File: config.mk
export PLATFORM = asap7
export DESIGN_NAME = k005297_crc14gen_flat
export DESIGN_NICKNAME = d
export VERILOG_FILES = /design/src/rtl/k005297_pkg.sv /design/src/rtl/k005297_crc14gen_if.sv /design/src/rtl/k005297_crc14_lfsr.sv /design/src/rtl/k005297_crc14gen.sv /design/src/flat_wrapper.sv
export SDC_FILE = /design/constraint.sdc
export NUM_CORES = 1
export LEC_CHECK = 0
export BUFFER_PORTS_ARGS = -buffer_cell BUFx2_ASAP7_75t_R
export CORE_ASPECT_RATIO = 0.9
export CORE_MARGIN = 1
export CORE_UTILIZATION = 35
export CORNER = TC
export CTS_BUF_LIST = BUFx4_ASAP7_75t_R
export CTS_CLUSTER_DIAMETER = 8
export DETAILED_ROUTE_END_ITERATION = 7
export SYNTH_ARGS = -nofsm -noshare
export SYNTH_HDL_FRONTEND = slang
export SYNTH_SLANG_ARGS = --single-unit
File: constraint.sdc
# times in ps, capacitances in fF
create_clock -name i_MCLK -period 255 [get_ports i_MCLK]
set_input_delay 12.75 -clock i_MCLK [delete_from_list [all_inputs] [get_ports i_MCLK]]
set_output_delay 12.75 -clock i_MCLK [all_outputs]
set_load 5 [all_outputs]
File: src/rtl/k005297_pkg.sv
// Shared CRC14 definitions (x^14+x^5+x^4+1, zero preset) and the page serializer state encoding.
package k005297_pkg;

    localparam int CRC14_W = 14;
    localparam logic [CRC14_W-1:0] CRC14_POLY = 14'h0031;

    typedef enum logic [1:0] {
        ST_IDLE,
        ST_DATA,
        ST_CRC,
        ST_DONE
    } state_t;

    // One serial step: feedback is the outgoing MSB xor the incoming bit.
    function automatic logic [CRC14_W-1:0] crc14_step(input logic [CRC14_W-1:0] crc,
                                                      input logic din);
        logic fb;
        fb = crc[CRC14_W-1] ^ din;
        crc14_step = {crc[CRC14_W-2:0], 1'b0} ^ (fb ? CRC14_POLY : '0);
    endfunction

endpackage

File: src/rtl/k005297_crc14gen_if.sv
// Page serializer bus: enable, page control, serial data in, serial data/CRC out.
// o_SELFCHK_ERR exists only when K005297_CRC14GEN_SELFCHECK_EN is defined.
interface k005297_crc14gen_if;
    import k005297_pkg::*;

    logic               i_CLK2M_PCEN_n;
    logic               i_PAGE_START;
    logic               i_ABORT;
    logic               i_BIT_STB;
    logic               i_DIN;
    logic               o_BDO;
    logic               o_BDO_VALID;
    logic               o_CRC_PHASE;
    logic               o_BUSY_n;
    logic               o_DONE;
    logic [CRC14_W-1:0] o_CRC;
`ifdef K005297_CRC14GEN_SELFCHECK_EN
    logic               o_SELFCHK_ERR;

    modport master (
        output i_CLK2M_PCEN_n, i_PAGE_START, i_ABORT, i_BIT_STB, i_DIN,
        input  o_BDO, o_BDO_VALID, o_CRC_PHASE, o_BUSY_n, o_DONE, o_CRC, o_SELFCHK_ERR
    );
    modport slave (
        input  i_CLK2M_PCEN_n, i_PAGE_START, i_ABORT, i_BIT_STB, i_DIN,
        output o_BDO, o_BDO_VALID, o_CRC_PHASE, o_BUSY_n, o_DONE, o_CRC, o_SELFCHK_ERR
    );
`else
    modport master (
        output i_CLK2M_PCEN_n, i_PAGE_START, i_ABORT, i_BIT_STB, i_DIN,
        input  o_BDO, o_BDO_VALID, o_CRC_PHASE, o_BUSY_n, o_DONE, o_CRC
    );
    modport slave (
        input  i_CLK2M_PCEN_n, i_PAGE_START, i_ABORT, i_BIT_STB, i_DIN,
        output o_BDO, o_BDO_VALID, o_CRC_PHASE, o_BUSY_n, o_DONE, o_CRC
    );
`endif
endinterface

File: src/rtl/k005297_crc14_lfsr.sv
// Serial CRC14 register: clear wins over step; holds when neither is asserted.
module k005297_crc14_lfsr
    import k005297_pkg::*;
(
    input  logic               clk,
    input  logic               rst_n,
    input  logic               step,
    input  logic               clear,
    input  logic               din,
    output logic [CRC14_W-1:0] crc
);

    always_ff @(posedge clk) begin
        if (!rst_n || clear)
            crc <= '0;
        else if (step)
            crc <= crc14_step(crc, din);
    end

endmodule

File: src/rtl/k005297_crc14gen.sv
// Serializes one bubble page then its CRC14 MSB first; outputs registered, one tick latency.
// Advances only on enable ticks with a bit strobe; optional checker via K005297_CRC14GEN_SELFCHECK_EN.
module k005297_crc14gen
    import k005297_pkg::*;
#(
    parameter int PAGE_BITS = 512,
    parameter int CNT_W     = 12
)(
    input  logic              i_MCLK,
    input  logic              i_SYS_RST_n,
    k005297_crc14gen_if.slave bus
);

    localparam logic [CNT_W-1:0] LAST_DATA = CNT_W'(PAGE_BITS - 1);
    localparam logic [CNT_W-1:0] LAST_CRC  = CNT_W'(CRC14_W - 1);

    state_t             state, state_nxt;
    logic [CNT_W-1:0]   cnt, cnt_nxt;
    logic               bdo, bdo_nxt, bdo_vld, vld_nxt, phase, phase_nxt;
    logic               busy_n, busy_n_nxt, done, done_nxt;
    logic               tick, stb, abort, start;
    logic               crc_step, crc_clr, crc_din;
    logic [CRC14_W-1:0] crc;

    assign tick  = !bus.i_CLK2M_PCEN_n;
    assign stb   = bus.i_BIT_STB;
    assign abort = bus.i_ABORT && (state != ST_IDLE);
    assign start = bus.i_PAGE_START && (state == ST_IDLE);

    always_ff @(posedge i_MCLK) begin
        if (!i_SYS_RST_n) begin
            state   <= ST_IDLE;
            cnt     <= '0;
            bdo     <= 1'b0;
            bdo_vld <= 1'b0;
            phase   <= 1'b0;
            busy_n  <= 1'b1;
            done    <= 1'b0;
        end else if (tick) begin
            state   <= state_nxt;
            cnt     <= cnt_nxt;
            bdo     <= bdo_nxt;
            bdo_vld <= vld_nxt;
            phase   <= phase_nxt;
            busy_n  <= busy_n_nxt;
            done    <= done_nxt;
        end
    end

    always_comb begin
        state_nxt = state;
        if (abort) begin
            state_nxt = ST_IDLE;
        end else begin
            unique case (state)
                ST_IDLE: if (bus.i_PAGE_START)      state_nxt = ST_DATA;
                ST_DATA: if (stb && cnt == LAST_DATA) state_nxt = ST_CRC;
                ST_CRC:  if (stb && cnt == LAST_CRC)  state_nxt = ST_DONE;
                default:                             state_nxt = ST_IDLE;
            endcase
        end
    end

    // In the CRC phase, stepping with din=crc[13] zeroes the feedback, giving a plain shift.
    always_comb begin
        cnt_nxt    = cnt;
        bdo_nxt    = bdo;
        vld_nxt    = 1'b0;
        phase_nxt  = phase;
        busy_n_nxt = busy_n;
        done_nxt   = 1'b0;
        crc_clr    = 1'b0;
        crc_step   = 1'b0;
        crc_din    = bus.i_DIN;
        if (abort) begin
            cnt_nxt    = '0;
            bdo_nxt    = 1'b0;
            phase_nxt  = 1'b0;
            busy_n_nxt = 1'b1;
            crc_clr    = 1'b1;
        end else begin
            unique case (state)
                ST_IDLE: begin
                    busy_n_nxt = !bus.i_PAGE_START;
                    if (bus.i_PAGE_START) begin
                        cnt_nxt = '0;
                        crc_clr = 1'b1;
                    end
                end
                ST_DATA: if (stb) begin
                    bdo_nxt  = bus.i_DIN;
                    vld_nxt  = 1'b1;
                    crc_step = 1'b1;
                    cnt_nxt  = (cnt == LAST_DATA) ? '0 : cnt + CNT_W'(1);
                end
                ST_CRC: if (stb) begin
                    bdo_nxt   = crc[CRC14_W-1];
                    vld_nxt   = 1'b1;
                    phase_nxt = 1'b1;
                    crc_step  = 1'b1;
                    crc_din   = crc[CRC14_W-1];
                    cnt_nxt   = (cnt == LAST_CRC) ? '0 : cnt + CNT_W'(1);
                end
                default: begin
                    done_nxt  = 1'b1;
                    phase_nxt = 1'b0;
                end
            endcase
        end
    end

    k005297_crc14_lfsr u_gen (
        .clk   (i_MCLK),
        .rst_n (i_SYS_RST_n),
        .step  (tick && crc_step),
        .clear (tick && crc_clr),
        .din   (crc_din),
        .crc   (crc)
    );

`ifdef K005297_CRC14GEN_SELFCHECK_EN
    logic [CRC14_W-1:0] chk;
    logic               chk_err;

    k005297_crc14_lfsr u_chk (
        .clk   (i_MCLK),
        .rst_n (i_SYS_RST_n),
        .step  (tick && bdo_vld),
        .clear (tick && start),
        .din   (bdo),
        .crc   (chk)
    );

    // The final CRC bit is folded in on this same tick, so judge the stepped value.
    always_ff @(posedge i_MCLK) begin
        if (!i_SYS_RST_n)
            chk_err <= 1'b0;
        else if (tick && start)
            chk_err <= 1'b0;
        else if (tick && state == ST_DONE && !abort)
            chk_err <= ((bdo_vld ? crc14_step(chk, bdo) : chk) != '0);
    end

    assign bus.o_SELFCHK_ERR = chk_err;
`endif

    assign bus.o_BDO       = bdo;
    assign bus.o_BDO_VALID = bdo_vld;
    assign bus.o_CRC_PHASE = phase;
    assign bus.o_BUSY_n    = busy_n;
    assign bus.o_DONE      = done;
    assign bus.o_CRC       = crc;

endmodule

File: src/flat_wrapper.sv
// flat-port wrapper written by rule: the top's interface ports become plain ports
module k005297_crc14gen_flat import k005297_pkg::*;
#(
    parameter int PAGE_BITS = 512,
    parameter int CNT_W     = 12
)
  (i_MCLK, i_SYS_RST_n, bus_i_CLK2M_PCEN_n, bus_i_PAGE_START, bus_i_ABORT, bus_i_BIT_STB, bus_i_DIN, bus_o_BDO, bus_o_BDO_VALID, bus_o_CRC_PHASE, bus_o_BUSY_n, bus_o_DONE, bus_o_CRC);
  k005297_crc14gen_if bus_i ();
  input  logic i_MCLK;
  input  logic i_SYS_RST_n;
  input wire logic [$bits(bus_i.i_CLK2M_PCEN_n)-1:0] bus_i_CLK2M_PCEN_n;
  input wire logic [$bits(bus_i.i_PAGE_START)-1:0] bus_i_PAGE_START;
  input wire logic [$bits(bus_i.i_ABORT)-1:0] bus_i_ABORT;
  input wire logic [$bits(bus_i.i_BIT_STB)-1:0] bus_i_BIT_STB;
  input wire logic [$bits(bus_i.i_DIN)-1:0] bus_i_DIN;
  output wire logic [$bits(bus_i.o_BDO)-1:0] bus_o_BDO;
  output wire logic [$bits(bus_i.o_BDO_VALID)-1:0] bus_o_BDO_VALID;
  output wire logic [$bits(bus_i.o_CRC_PHASE)-1:0] bus_o_CRC_PHASE;
  output wire logic [$bits(bus_i.o_BUSY_n)-1:0] bus_o_BUSY_n;
  output wire logic [$bits(bus_i.o_DONE)-1:0] bus_o_DONE;
  output wire logic [$bits(bus_i.o_CRC)-1:0] bus_o_CRC;
  assign bus_i.i_CLK2M_PCEN_n = bus_i_CLK2M_PCEN_n;
  assign bus_i.i_PAGE_START = bus_i_PAGE_START;
  assign bus_i.i_ABORT = bus_i_ABORT;
  assign bus_i.i_BIT_STB = bus_i_BIT_STB;
  assign bus_i.i_DIN = bus_i_DIN;
  assign bus_o_BDO = bus_i.o_BDO;
  assign bus_o_BDO_VALID = bus_i.o_BDO_VALID;
  assign bus_o_CRC_PHASE = bus_i.o_CRC_PHASE;
  assign bus_o_BUSY_n = bus_i.o_BUSY_n;
  assign bus_o_DONE = bus_i.o_DONE;
  assign bus_o_CRC = bus_i.o_CRC;
  k005297_crc14gen #(.PAGE_BITS(PAGE_BITS), .CNT_W(CNT_W)) u_core (.i_MCLK(i_MCLK), .i_SYS_RST_n(i_SYS_RST_n), .bus(bus_i));
endmodule
-- Yosys cells after proc, flatten, opt, wreduce, memory -nomap -nowiden
Index checks and enable logic that the tools add are counted.
- reduce and logical (&&, ||, !) cells: 22
- bitwise gates (word level): 3
- eq/ne operators: 10
- multiplexer cells: 33
- $add $sub $neg: 1
- operators with widths (cell ; count):
    $mux W12 ; 6
    $pmux W12 S3 ; 1
    $mux W1 ; 18
    $xor A14 B6 Y14 ; 1
    $add A12 B1 Y12 const B ; 1
    $eq A12 B4 Y1 const B ; 1
    $eq A12 B9 Y1 const B ; 1
    $ne A3 B2 Y1 const B ; 3
    $mux W2 ; 4
    $reduce_and A4 Y1 ; 2
    $mux W6 ; 1
    $ne A3 B1 Y1 const B ; 2
    $pmux W2 S3 ; 1
    $logic_and A1 B1 Y1 ; 5
    $reduce_and A5 Y1 ; 1
    $pmux W1 S2 ; 2
    $reduce_bool A2 Y1 ; 2
    $reduce_bool A4 Y1 ; 1
    $reduce_or A2 Y1 ; 2
    $logic_not A1 Y1 ; 3
    $reduce_and A3 Y1 ; 1
    $reduce_bool A3 Y1 ; 1
    $reduce_or A3 Y1 ; 1
    $eq A2 B1 Y1 const B ; 1
    7 further kinds ; 7
- word-level logic and storage cells: 77
- input port bits: 7
- output and inout port bits: 19
- flip-flop bits (word level): 33

-- Logic depth before layout (Yosys ltp)
Gate-level depths: netlist of the first run.
- depth after elaboration: 6
- mapped depth: 7
- depth with buffers taken out: 5

-- Modules after synthesis
From an unflattened synthesis of the first run, not the netlist that was laid out.
- cells, all modules: 217
- area, all modules: 27.425 um^2
- modules (own cells, without submodules) (module ; cells each ; instances ; sequential area each (um^2) ; area each (um^2)):
    k005297_crc14gen ; 149 ; 1 ; 5.540 ; 18.487
    k005297_crc14_lfsr ; 68 ; 1 ; 4.082 ; 8.938

-- Worst setup path after synthesis of the first run
No wires, ideal clock.
- path kind: register -> register
- start point: reg u_core.state[1]
- end point: reg u_core.state[1]
- path buffers: 1
- setup time: 20.1 ps
- cell stages (with the launch flop): 7
- required time: 234.9 ps
- data arrival time: 254.6 ps
- period minus slack after synthesis: 274.7 ps
- path slack: -19.7 ps
- path through: DFFHQNx1 BUFx6f XOR2x2 AO221x1 OR5x1 NAND2x1 OA211x2
- longest elaborated chain between the ends: 4
- elaborated cells between the ends (all ways): 11
- classes of those cells: 5 x eq/ne; 2 x mux; 4 x reduce/logical
- RTL lines (item ; RTL line ; RTL):
    from (decl) ; k005297_crc14gen.sv:17 ; state_t state, state_nxt;
    from (signal assigned) ; k005297_crc14gen.sv:40 ; state <= state_nxt;
    $reduce_bool A2 Y1 ; k005297_crc14gen.sv:27 ; assign abort = bus.i_ABORT && (state != ST_IDLE);
    $logic_and A1 B1 Y1 ; k005297_crc14gen.sv:27 ;
    $ne A3 B1 Y1 (no line) or $ne A3 B2 Y1 (tied branches) ; -- ;
    $reduce_and A4 Y1 (no line) ; -- ;
Several ways; a longest one is shown, not always the timed one.
A chain may end at the register's enable or synchronous reset.

-- Worst setup path in the final report of the first run
- start point: reg u_core.cnt[0]
- end point: reg u_core.state[1]
- longest elaborated chain between the ends: 4
- elaborated cells between the ends (all ways): 7
- classes of those cells: 4 x eq/ne; 3 x reduce/logical
- RTL lines (item ; RTL line ; RTL):
    from (decl) ; k005297_crc14gen.sv:18 ; logic [CNT_W-1:0] cnt, cnt_nxt;
    from (signal assigned) ; k005297_crc14gen.sv:41 ; cnt <= cnt_nxt;
    $eq A12 B4 Y1 or $eq A12 B9 Y1 (tied branches) ; k005297_crc14gen.sv:58, k005297_crc14gen.sv:57 ;
    $logic_and A1 B1 Y1 (on tied branches) ; k005297_crc14gen.sv:58, k005297_crc14gen.sv:57 ;
    $ne A3 B1 Y1 (no line) ; -- ;
    $reduce_and A4 Y1 (no line) * ; -- ;
Mark *: on every way between the ends. The rest lies on a longest branch, timed or not.

==> impl_metrics.toml, run 1 <==
[clocking]
clk_pin_slew_ps = 21
clock-sinks = 33
cts_tree = "done"
clock_latency_ps = 54
cts_buffers = 5
htree_levels = 2
cts_root_buffer = "BUFx4"
clk_path_buf_depth = 2

[pwr]
p_leak_uw = 0.0357
p_int_uw = 236
clkPwrFrac_pct = 29.9
swShare_pct = 28.1
switchingPower_uw = 92.4
seq_power_share_pct = 48.5
power_density_nw_per_um2 = 9780
combPwrFrac_pct = 21.5
peakVddDrop_uv = 2690

[min_path]
min_path_cells = 2
hp-start = "i_SYS_RST_n"
holdCritPathClass = "in2reg"
holdPathEnd = "u_core.bus.o_CRC_PHASE$_SDFFE_PN0P_"

[timing]
period_share_pct = 101
setup_viol = 3
fin_skew_ps = 3.16
slew_violations = 0
setup_tns_ps = -5.08
hold_violations = 0
clock.fmax_mhz = 3870
rsz0062_at_grt = "true"
fin_crit_ps = 258
worst_slack_ps = -3.39
slew_headroom_pct = 73.9
tightestPinTransition_ps = 83.6

[global_routing]
m4_usage_pct = 1.73
use_m2_pct = 13.8
grt.total_usage_pct = 5.66
gr-total-overflow = 0
grt_pass1_vias = 1932
grt_pass1_wl_um = 858
use_m3_pct = 10.1
top_usage_layer = "M2"
grt_max_degree = 20

[logic_synthesis]
netlist_top_cells_count = "INVx1, DFFHQNx1, OA211x2, AO21x1, OA21x2"
ys_async_sr_fraction_pct = 0
ys_seq_elements = 33
synth.avg_cell_area_um2 = 0.126
synthTopCellsByArea = "DFFHQNx1, OA211x2, INVx1"
netlist_instances = 213
yosysMostFrequentCell = "INVx1"
syn_nets = 220
yosysTopAreaCellShare_pct = 35.9
synth_top_area_cell = "DFFHQNx1"
synth_ff_type = "DFFHQNx1"
syn_area_um2 = 26.8
ys_warn_count = 1
ys_seq_area_share_pct = 35.9
ys_types = 30

[critical_path]
r2r_slack_ps = -3
end_kind = "flip-flop"
critPathMaxFanout = 3
required_ps = 299
startpoint_type = "flip-flop"
worstReg2RegEnd = "u_core.state[1]$_SDFFE_PN0P_"
crit_type = "reg2reg"
ff2ff_path_depth = 5
cp.arrival_ps = 302
timing.rr.start = "u_core.cnt[0]$_SDFFE_PN0P_"

[cells_and_area]
n_antenna_cell = 0
final_nets = 274
final_cells = 328
drive_above_1_share_pct = 49.6
area.growth.synth_to_final_pct = 25.2

[floorplanning]
die_x_um = 11.2
io_pins = 26
die-area_um2 = 116
core_um2 = 74.4
die_h_um = 10.3
std_cell_rows = 30
start_util_pct = 36.1

[detailed_routing]
wl_per_cell_um = 1.60
routed-via-count = 2045
drc_errors = 0
postRouteAntennaNets = 0
first_pass_iters = 2
drt_iter0_markers = 50
totalWireLength_um = 525
viasPerCell = 6.23

[job]
maxCapViolCount = 0

[place]
dp_hpwl_um = 365
place_inst = 313
gp_congestion = 0.529
port_buffers = 25

[status]
violations = "setup timing"
status = "finished, violations left"
cell families (layout without fill, tap and decap cells):
logic type                 after synthesis  count (layout)  share of synthesized area, %
DFF                                     33              33                          35.9
xor gates and xnor gates                13              13                          7.88
and+or+nand+nor                         47              47                          16.4
adders and majority gates                1               1                         0.489
AOI/OAI and AO/OA                       70              72                          29.1
buffers and inverters                   49             102                          10.2
critical path, cell delays in order (launching register included):
cell and delay (ps):
DFFHQNx1 55, OR4x1 46, OR4x1 46, OR5x1 58, NAND2x1 14, OA211x2 27
worst max-delay path by stage:
stage | start | to | slack (ps)
after floorplan | u_core.state[1]$_SDFFE_PN0P_ | u_core.state[1]$_SDFFE_PN0P_ | -11
final | u_core.cnt[0]$_SDFFE_PN0P_ | u_core.state[1]$_SDFFE_PN0P_ | -3
after global routing | u_core.cnt[0]$_SDFFE_PN0P_ | u_core.state[1]$_SDFFE_PN0P_ | -9
after CTS | u_core.state[0]$_SDFFE_PN0P_ | u_core.state[1]$_SDFFE_PN0P_ | -2
after global placement | u_core.state[0]$_SDFFE_PN0P_ | u_core.cnt[11]$_SDFFE_PN0P_ | -10
after detailed placement | u_core.state[0]$_SDFFE_PN0P_ | u_core.cnt[11]$_SDFFE_PN0P_ | -12
registers in the layout, summed over array words and instances, names as in the netlist:
name and flops:
u_core.bus.o_CRC_PHASE 1, u_core.bus.o_BUSY_n 1, u_core.bus.o_BDO_VALID 1, u_core.bus.o_DONE 1, u_core.cnt 12, u_core.u_gen.crc 14, u_core.bus.o_BDO 1, u_core.state 2
per-layer routing:
| metal | up-vias | share of wire [%] | routed length [um] |
|---|---|---|---|
| M1 | 847 | - | - |
| M2 | 1092 | 46 | 241 |
| M3 | 83 | 44 | 231 |
| M4 | 23 | 6.5 | 34 |
| M5 | 0 | 3.2 | 17 |
| M6 | 0 | 0 | 0 |
| M7 | - | 0 | 0 |
placed cells by master (no fill, tap or decap), drive strengths merged:
| cell type | count |
|---|---|
| DFFHQN | 33 |
| NOR2 | 8 |
| OA211 | 29 |
| AO221 | 1 |
| AND2 | 7 |
| OR3 | 3 |
| OAI21 | 4 |
| AO21 | 18 |
| OA21 | 12 |
| AOI221 | 1 |
| AND5 | 3 |
| OA221 | 2 |
| XNOR2 | 12 |
| AOI21 | 3 |
| AO32 | 1 |
| NAND3 | 1 |
| OR2 | 2 |
| AND4 | 4 |
| INV | 39 |
| OR4 | 3 |
| AND3 | 7 |
| MAJ | 1 |
| OA31 | 1 |
| XOR2 | 1 |
| NAND2 | 8 |
| OR5 | 1 |
| BUF | 63 |
area by class of cell:
class	count	area, um^2
Clock buffer	6	0.612
Clock inverter	2	0.131
Fill cell	389	40.8
Inverter	37	1.63
Multi-Input combinational cell	133	14.9
Sequential cell	33	9.62
Tap cell	60	1.75
Timing Repair Buffer	57	4.91
what timing repair did:
action	4_1_cts	5_1_grt
setup buffers	4	1
hold buffers	0	0
cloned	1	1
endpoints found under the setup margin	22	26
pin swaps	7	17
gates resized for setup	3	2
stage by stage:
stage / instance area [um^2] / hold WS (ps) / worst slack [ps] / utilization [%] / total power, uW
global route: 33.6 / 3.64 / -9.21 / 45.2 / 338
CTS: 33.2 / 2.00 / -2.47 / 44.7 / 326
finish: 33.6 / 3.19 / -3.39 / 45.2 / 328
global placement: 31.7 / 63.1 / -9.54 / 42.6 / 228
floorplan: 26.9 / 25.5 / -11.2 / - / 216
detailed placement: 31.7 / 63.2 / -12.2 / 42.6 / 229
power groups by stage:
stage	sequential, uW	clock [uW]	combinational (uW)
3_3_place_gp	166	0	62.4
4_1_cts	160	99.6	66.3
5_1_grt	160	105	74.0
6_report	159	98.2	70.7
3_5_place_dp	166	0	62.3
2_1_floorplan	166	0	50.3
No activity file was read; power rests on OpenSTA's default activity.
==> inputs of run 2 (changes only) <==
ABC_AREA = 1   (was default)
==> run 2 against run 1 <==
Compared with the run above:
- the run still ends with setup timing unresolved
- sequential share of layout area down 1.5 points
- synthesized cell count is 8.9% higher
- maximum frequency is 1.6% lower
- final cell count rose by 9.8%
- die area up 2.6%
- clock power is 0.8% lower
- hold slack got worse by 1.1 ps
- cell area grew 5.8%
- largest cell class unchanged
==> impl_metrics.toml, run 2 <==
[status]
status = "finished, violations left"
violations = "setup timing"

[global_routing]
grt.total_usage_pct = 5.35
grt_pass1_vias = 1908
grt_pass1_wl_um = 815
grt_max_degree = 15
gr-total-overflow = 0

[place]
gp_congestion = 0.570
place_area_um2 = 33.9
port_buffers = 25
dp_hpwl_um = 390

[cells_and_area]
final_nets = 306
final_common_cell = "INVx1"
top_regs = "u_core.u_gen.crc: 14 flops, u_core.cnt: 12 flops, u_core.state: 2 flops"
area.growth.synth_to_final_pct = 28.3
drive_above_1_share_pct = 44.7
stdcell_area_um2 = 35.5
n_antenna_cell = 0
fillers = 378
top_register = "u_core.u_gen.crc"
largest_reg_flops = 14
final_cell_mix = "INVx1, DFFHQNx1, BUFx3, OA21x2, BUFx2"

[detailed_routing]
drc_errors = 0
wl_per_cell_um = 1.36
totalWireLength_um = 491
viasPerCell = 5.50
drt_iter0_markers = 37
routed-via-count = 1979
first_pass_iters = 4
postRouteAntennaNets = 0

[min_path]
hp-start = "bus_i_PAGE_START"
min_path_cells = 3
holdPathEnd = "u_core.bus.o_BUSY_n$_SDFFE_PN1P_"
holdCritPathClass = "in2reg"

[critical_path]
startpoint_type = "flip-flop"
slowest_delay_ps = 81
crit_chain = "NAND2x2 > NOR2x2 > NOR2x2 > NAND2x2 > BUFx3 > OR2x2 > NAND2x1 > AND3x1"
r2r_slack_ps = -8
critPathMaxFanout = 4
worstReg2RegEnd = "u_core.cnt[4]$_SDFFE_PN0P_"
ff2ff_path_depth = 8
required_ps = 299
timing.rr.start = "u_core.state[0]$_SDFFE_PN0P_"
crit_type = "reg2reg"
cp.arrival_ps = 306
end_kind = "flip-flop"
critical_path.slowest_cell = "DFFHQNx2"

[logic_synthesis]
synth.avg_cell_area_um2 = 0.119
ys_seq_elements = 33
synth_ff_type = "DFFHQNx1"
synth_top_area_cell = "DFFHQNx1"
syn_nets = 239
syn_area_um2 = 27.7
synthTopCellsByArea = "DFFHQNx1, OA21x2, NAND2x1"
ys_warn_count = 1
ys_types = 24
ys_seq_area_share_pct = 34.8
yosysTopAreaCellShare_pct = 34.8
yosysMostFrequentCell = "INVx1"
netlist_top_cells_count = "INVx1, DFFHQNx1, OA21x2, NAND2x1, NOR2x1"
netlist_instances = 232
ys_async_sr_fraction_pct = 0

[timing]
hold_violations = 0
slew_headroom_pct = 77.3
clock.fmax_mhz = 3810
tightestPinTransition_ps = 72.5
fin_skew_ps = 3.12
slew_violations = 0
worst_slack_ps = -7.62
rsz0062_at_grt = "true"
fin_crit_ps = 263
period_share_pct = 103
setup_viol = 21

[floorplanning]
core_um2 = 75.7
start_util_pct = 36.6
die_x_um = 11.4
io_pins = 26
die_h_um = 10.4
std_cell_rows = 30
die-area_um2 = 119

[pwr]
totalPowerFinal_uw = 336
seq_power_share_pct = 48.1
power_density_nw_per_um2 = 9470
combPwrFrac_pct = 22.9
swShare_pct = 30.6
clkPwrFrac_pct = 29.0
p_leak_uw = 0.0363
switchingPower_uw = 103
p_int_uw = 233
peakVddDrop_uv = 2410

[clocking]
clock-sinks = 33
clk_path_buf_depth = 2
cts_buffers = 5
cts_root_buffer = "BUFx4"
cts_tree = "done"
clock_latency_ps = 55
clk_pin_slew_ps = 22
htree_levels = 2

[job]
maxCapViolCount = 0
==> run 2: repair_timing <==
action,4_1_cts,5_1_grt
gates resized for setup,4,5
pin swaps,5,8
hold endpoints to repair,3,0
hold buffers,2,0
setup buffers,2,2
endpoints found under the setup margin,22,28
==> run 2: worst max path at each step <==
stage / cells after the start / end / startpoint
after floorplan: 9 / u_core.cnt[10]$_SDFFE_PN0P_ / u_core.state[1]$_SDFFE_PN0P_
after global placement: 9 / u_core.state[1]$_SDFFE_PN0P_ / u_core.state[0]$_SDFFE_PN0P_
after detailed placement: 9 / u_core.cnt[11]$_SDFFE_PN0P_ / u_core.state[1]$_SDFFE_PN0P_
after CTS: 9 / u_core.cnt[10]$_SDFFE_PN0P_ / u_core.state[1]$_SDFFE_PN0P_
after global routing: 9 / u_core.cnt[10]$_SDFFE_PN0P_ / u_core.state[1]$_SDFFE_PN0P_
final: 8 / u_core.cnt[4]$_SDFFE_PN0P_ / u_core.state[0]$_SDFFE_PN0P_
==> run 2: layer usage <==
metal	vias to the layer above	part of all wire (%)	GRT usage, %	wire length (um)
M1	864	-	-	-
M2	1020	44	12.7	217
M3	73	45	9.66	222
M4	22	6.3	1.46	31
M5	0	3.9	2.45	19
M6	0	0	0	0
M7	-	0	0	0
==> run 2: final cells by class <==
class / count / area [um^2] / share of cell area (%)
clock inverter: 3 / 0.219 / 0.616
inverter: 48 / 2.22 / 6.24
timing repair buffer: 63 / 5.38 / 15.1
clock buffer: 5 / 0.510 / 1.44
multi-input combinational: 148 / 15.8 / 44.5
tap: 60 / 1.75 / 4.93
sequential: 33 / 9.64 / 27.1
==> run 2: cell families (layout without fill, tap and decap cells) <==
| logic type | count (synthesis) | count (layout) | synth area share [%] |
|---|---|---|---|
| and+or+nand+nor | 80 | 80 | 28.9 |
| buffers and inverters | 51 | 119 | 8.75 |
| DFF | 33 | 33 | 34.8 |
| AOI/OAI and AO/OA | 63 | 63 | 24.7 |
| xor gates and xnor gates | 5 | 5 | 2.90 |
==> run 2: worst max-delay path, delay by kind of cell, from the launching register on <==
kind | cells | cell delay (ps)
buffers and inverters | 1 | 22
DFF | 1 | 81
and+or+nand+nor | 7 | 147
==> run 2: power groups by stage <==
stage,Sequential [uW],Clock (uW),Combinational [uW]
2_1_floorplan,169,0,53.6
3_3_place_gp,168,0,74.0
3_5_place_dp,168,0,73.9
4_1_cts,162,99.1,75.9
5_1_grt,162,103,80.6
6_report,162,97.4,77.1
==> run 2: stage by stage <==
stage,cells,util (%),setup WS (ps),TNS [ps],hold WS [ps]
2_1_floorplan,232,-,-19.2,-368,13.2
3_3_place_gp,346,44.8,-7.01,-40.6,39.9
3_5_place_dp,346,44.8,-10.4,-89.1,40.9
4_1_cts,358,46.5,-6.29,-33.5,0.881
5_1_grt,360,46.9,-17.5,-236,1.42
6_report,360,46.9,-7.62,-51.6,2.05
==> inputs of run 3 (changes only) <==
CELL_PAD_IN_SITES_DETAIL_PLACEMENT = 1   (was default)
CELL_PAD_IN_SITES_GLOBAL_PLACEMENT = 1   (was default)
PLACE_DENSITY_LB_ADDON = 0.1   (was default)
TNS_END_PERCENT = 5   (was default)
==> run 3 against run 2 <==
Compared with the run above:
- the run still ends with setup timing unresolved
- die area is the same
- first-iteration DRC count shrank 68%
- maximum frequency shrank 1.8%
- utilization grew 0.33 points
- critical endpoint is now u_core.cnt[5]$_SDFFE_PN0P_
==> impl_metrics.toml, run 3 (synthesized netlist as in run 2, its figures left out) <==
[status]
status = "finished, violations left"
violations = "setup timing"

[clocking]
clock_latency_ps = 55
cts_buffers = 5
htree_levels = 2
clock-sinks = 33
clk_path_buf_depth = 2
cts_tree = "done"
clk_pin_slew_ps = 21
cts_root_buffer = "BUFx4"

[cells_and_area]
area.growth.synth_to_final_pct = 29.2
drive_above_1_share_pct = 45.1
final_cells = 364
top_register = "u_core.u_gen.crc"
fillers = 549
largest_reg_flops = 14
final_common_cell = "INVx1"
top_regs = "u_core.u_gen.crc: 14 flops, u_core.cnt: 12 flops, u_core.state: 2 flops"
n_antenna_cell = 0
final_nets = 310
final_cell_mix = "INVx1, BUFx3, DFFHQNx1, OA21x2, BUFx2"

[pwr]
peakVddDrop_uv = 2250
power_density_nw_per_um2 = 9350
seq_power_share_pct = 48.3
combPwrFrac_pct = 24.0
switchingPower_uw = 100
p_int_uw = 234
p_leak_uw = 0.0369
clkPwrFrac_pct = 27.7
swShare_pct = 30.0

[critical_path]
critPathMaxFanout = 5
startpoint_type = "flip-flop"
cp.arrival_ps = 311
ff2ff_path_depth = 8
timing.rr.start = "u_core.state[0]$_SDFFE_PN0P_"
end_kind = "flip-flop"
crit_type = "reg2reg"
critical_path.startpoint = "u_core.state[0]$_SDFFE_PN0P_"
required_ps = 298

[place]
dp_hpwl_um = 449
port_buffers = 25
gp_congestion = 0.553
place_inst = 352

[timing]
clock.fmax_mhz = 3740
worst_slack_ps = -12.4
setup_viol = 8
fin_crit_ps = 267
tightestPinTransition_ps = 69.5
fin_skew_ps = 3.24
whs_ps = 0.941
rsz0062_at_grt = "true"
period_share_pct = 105
slew_violations = 0
slew_headroom_pct = 78.3
hold_violations = 0

[global_routing]
grt_pass1_vias = 2053
grt_max_degree = 15
grt.total_usage_pct = 6.17
grt_pass1_wl_um = 930
gr-total-overflow = 0

[detailed_routing]
wl_per_cell_um = 1.50
drt_iter0_markers = 12
drc_errors = 0
viasPerCell = 5.48
first_pass_iters = 3
postRouteAntennaNets = 0
totalWireLength_um = 546
routed-via-count = 1995

[min_path]
holdCritPathClass = "in2reg"
min_path_cells = 3
hp-start = "i_SYS_RST_n"

[floorplanning]
die_x_um = 11.4
die_h_um = 10.4
std_cell_rows = 30
core_um2 = 75.7
io_pins = 26
start_util_pct = 36.6
die-area_um2 = 119

[job]
maxCapViolCount = 0
==> run 3: cell types whose count changed in the layout (fill, tap and decap cells not counted), sizes merged <==
cell / before / now
BUF: 68 / 72
==> run 3: power by group through the flow <==
stage / clock network (uW) / registers, uW / logic [uW]
final: 92.6 / 162 / 80.2
after global routing: 101 / 162 / 84.3
after CTS: 95.2 / 162 / 80.9
after detailed placement: 0 / 168 / 77.6
after global placement: 0 / 168 / 77.4
after floorplan: 0 / 169 / 53.6
==> run 3: area by class of cell <==
cell class / count / area [um^2] / area share (%)
timing repair buffer: 67 / 5.82 / 16.3
sequential: 33 / 9.64 / 26.9
clock buffer: 5 / 0.510 / 1.43
clock inverter: 3 / 0.175 / 0.489
tap: 60 / 1.75 / 4.89
inverter: 48 / 2.19 / 6.11
multi-input combinational: 148 / 15.7 / 43.9
==> run 3: final timing paths <==
path                                          to  slack (ps)
max reg2reg           u_core.cnt[5]$_SDFFE_PN0P_         -12
min reg2reg        u_core.bus.o_BDO$_SDFFE_PN0P_          54
max                   u_core.cnt[5]$_SDFFE_PN0P_         -12
min          u_core.bus.o_CRC_PHASE$_SDFFE_PN0P_         0.9
==> run 3: metal layers <==
metal | global-route usage (%) | part of all wire (%) | vias up | routed length, um
M2 | 15.8 | 48 | 1047 | 264
M1 | - | - | 872 | -
M4 | 2.20 | 6.0 | 21 | 33
M3 | 10.3 | 42 | 55 | 229
M6 | 0 | 0 | 0 | 0
M7 | 0 | 0 | - | 0
M5 | 2.17 | 3.3 | 0 | 18
==> run 3: worst max-delay path, stage by stage (launching register included) <==
cell	delay, ps
DFFHQNx2	79
NAND2x2	29
NOR2x2	19
NOR2x2	21
NAND2x2	15
BUFx3	22
OR3x1	32
NAND2x1	14
AND3x1	24
==> run 3: through the flow <==
stage	worst slack (ps)	util (%)	instance area [um^2]	total power (uW)	TNS, ps
4_1_cts	-10.8	47.2	35.8	338	-43.2
3_5_place_dp	-15.1	45.7	34.6	246	-136
5_1_grt	-23.0	47.3	35.8	347	-272
2_1_floorplan	-20.3	-	27.7	222	-402
6_report	-12.4	47.3	35.8	335	-34.9
3_3_place_gp	-8.51	45.7	34.6	246	-41.8
==> run 3: timing repair <==
item | in CTS | in global routing
resized for setup | 4 | 1
hold buffers | 2 | 0
setup buffers | 2 | 0
setup endpoints to repair | 26 | 29
pin swaps | 11 | 9
endpoints found under the hold margin | 2 | 0
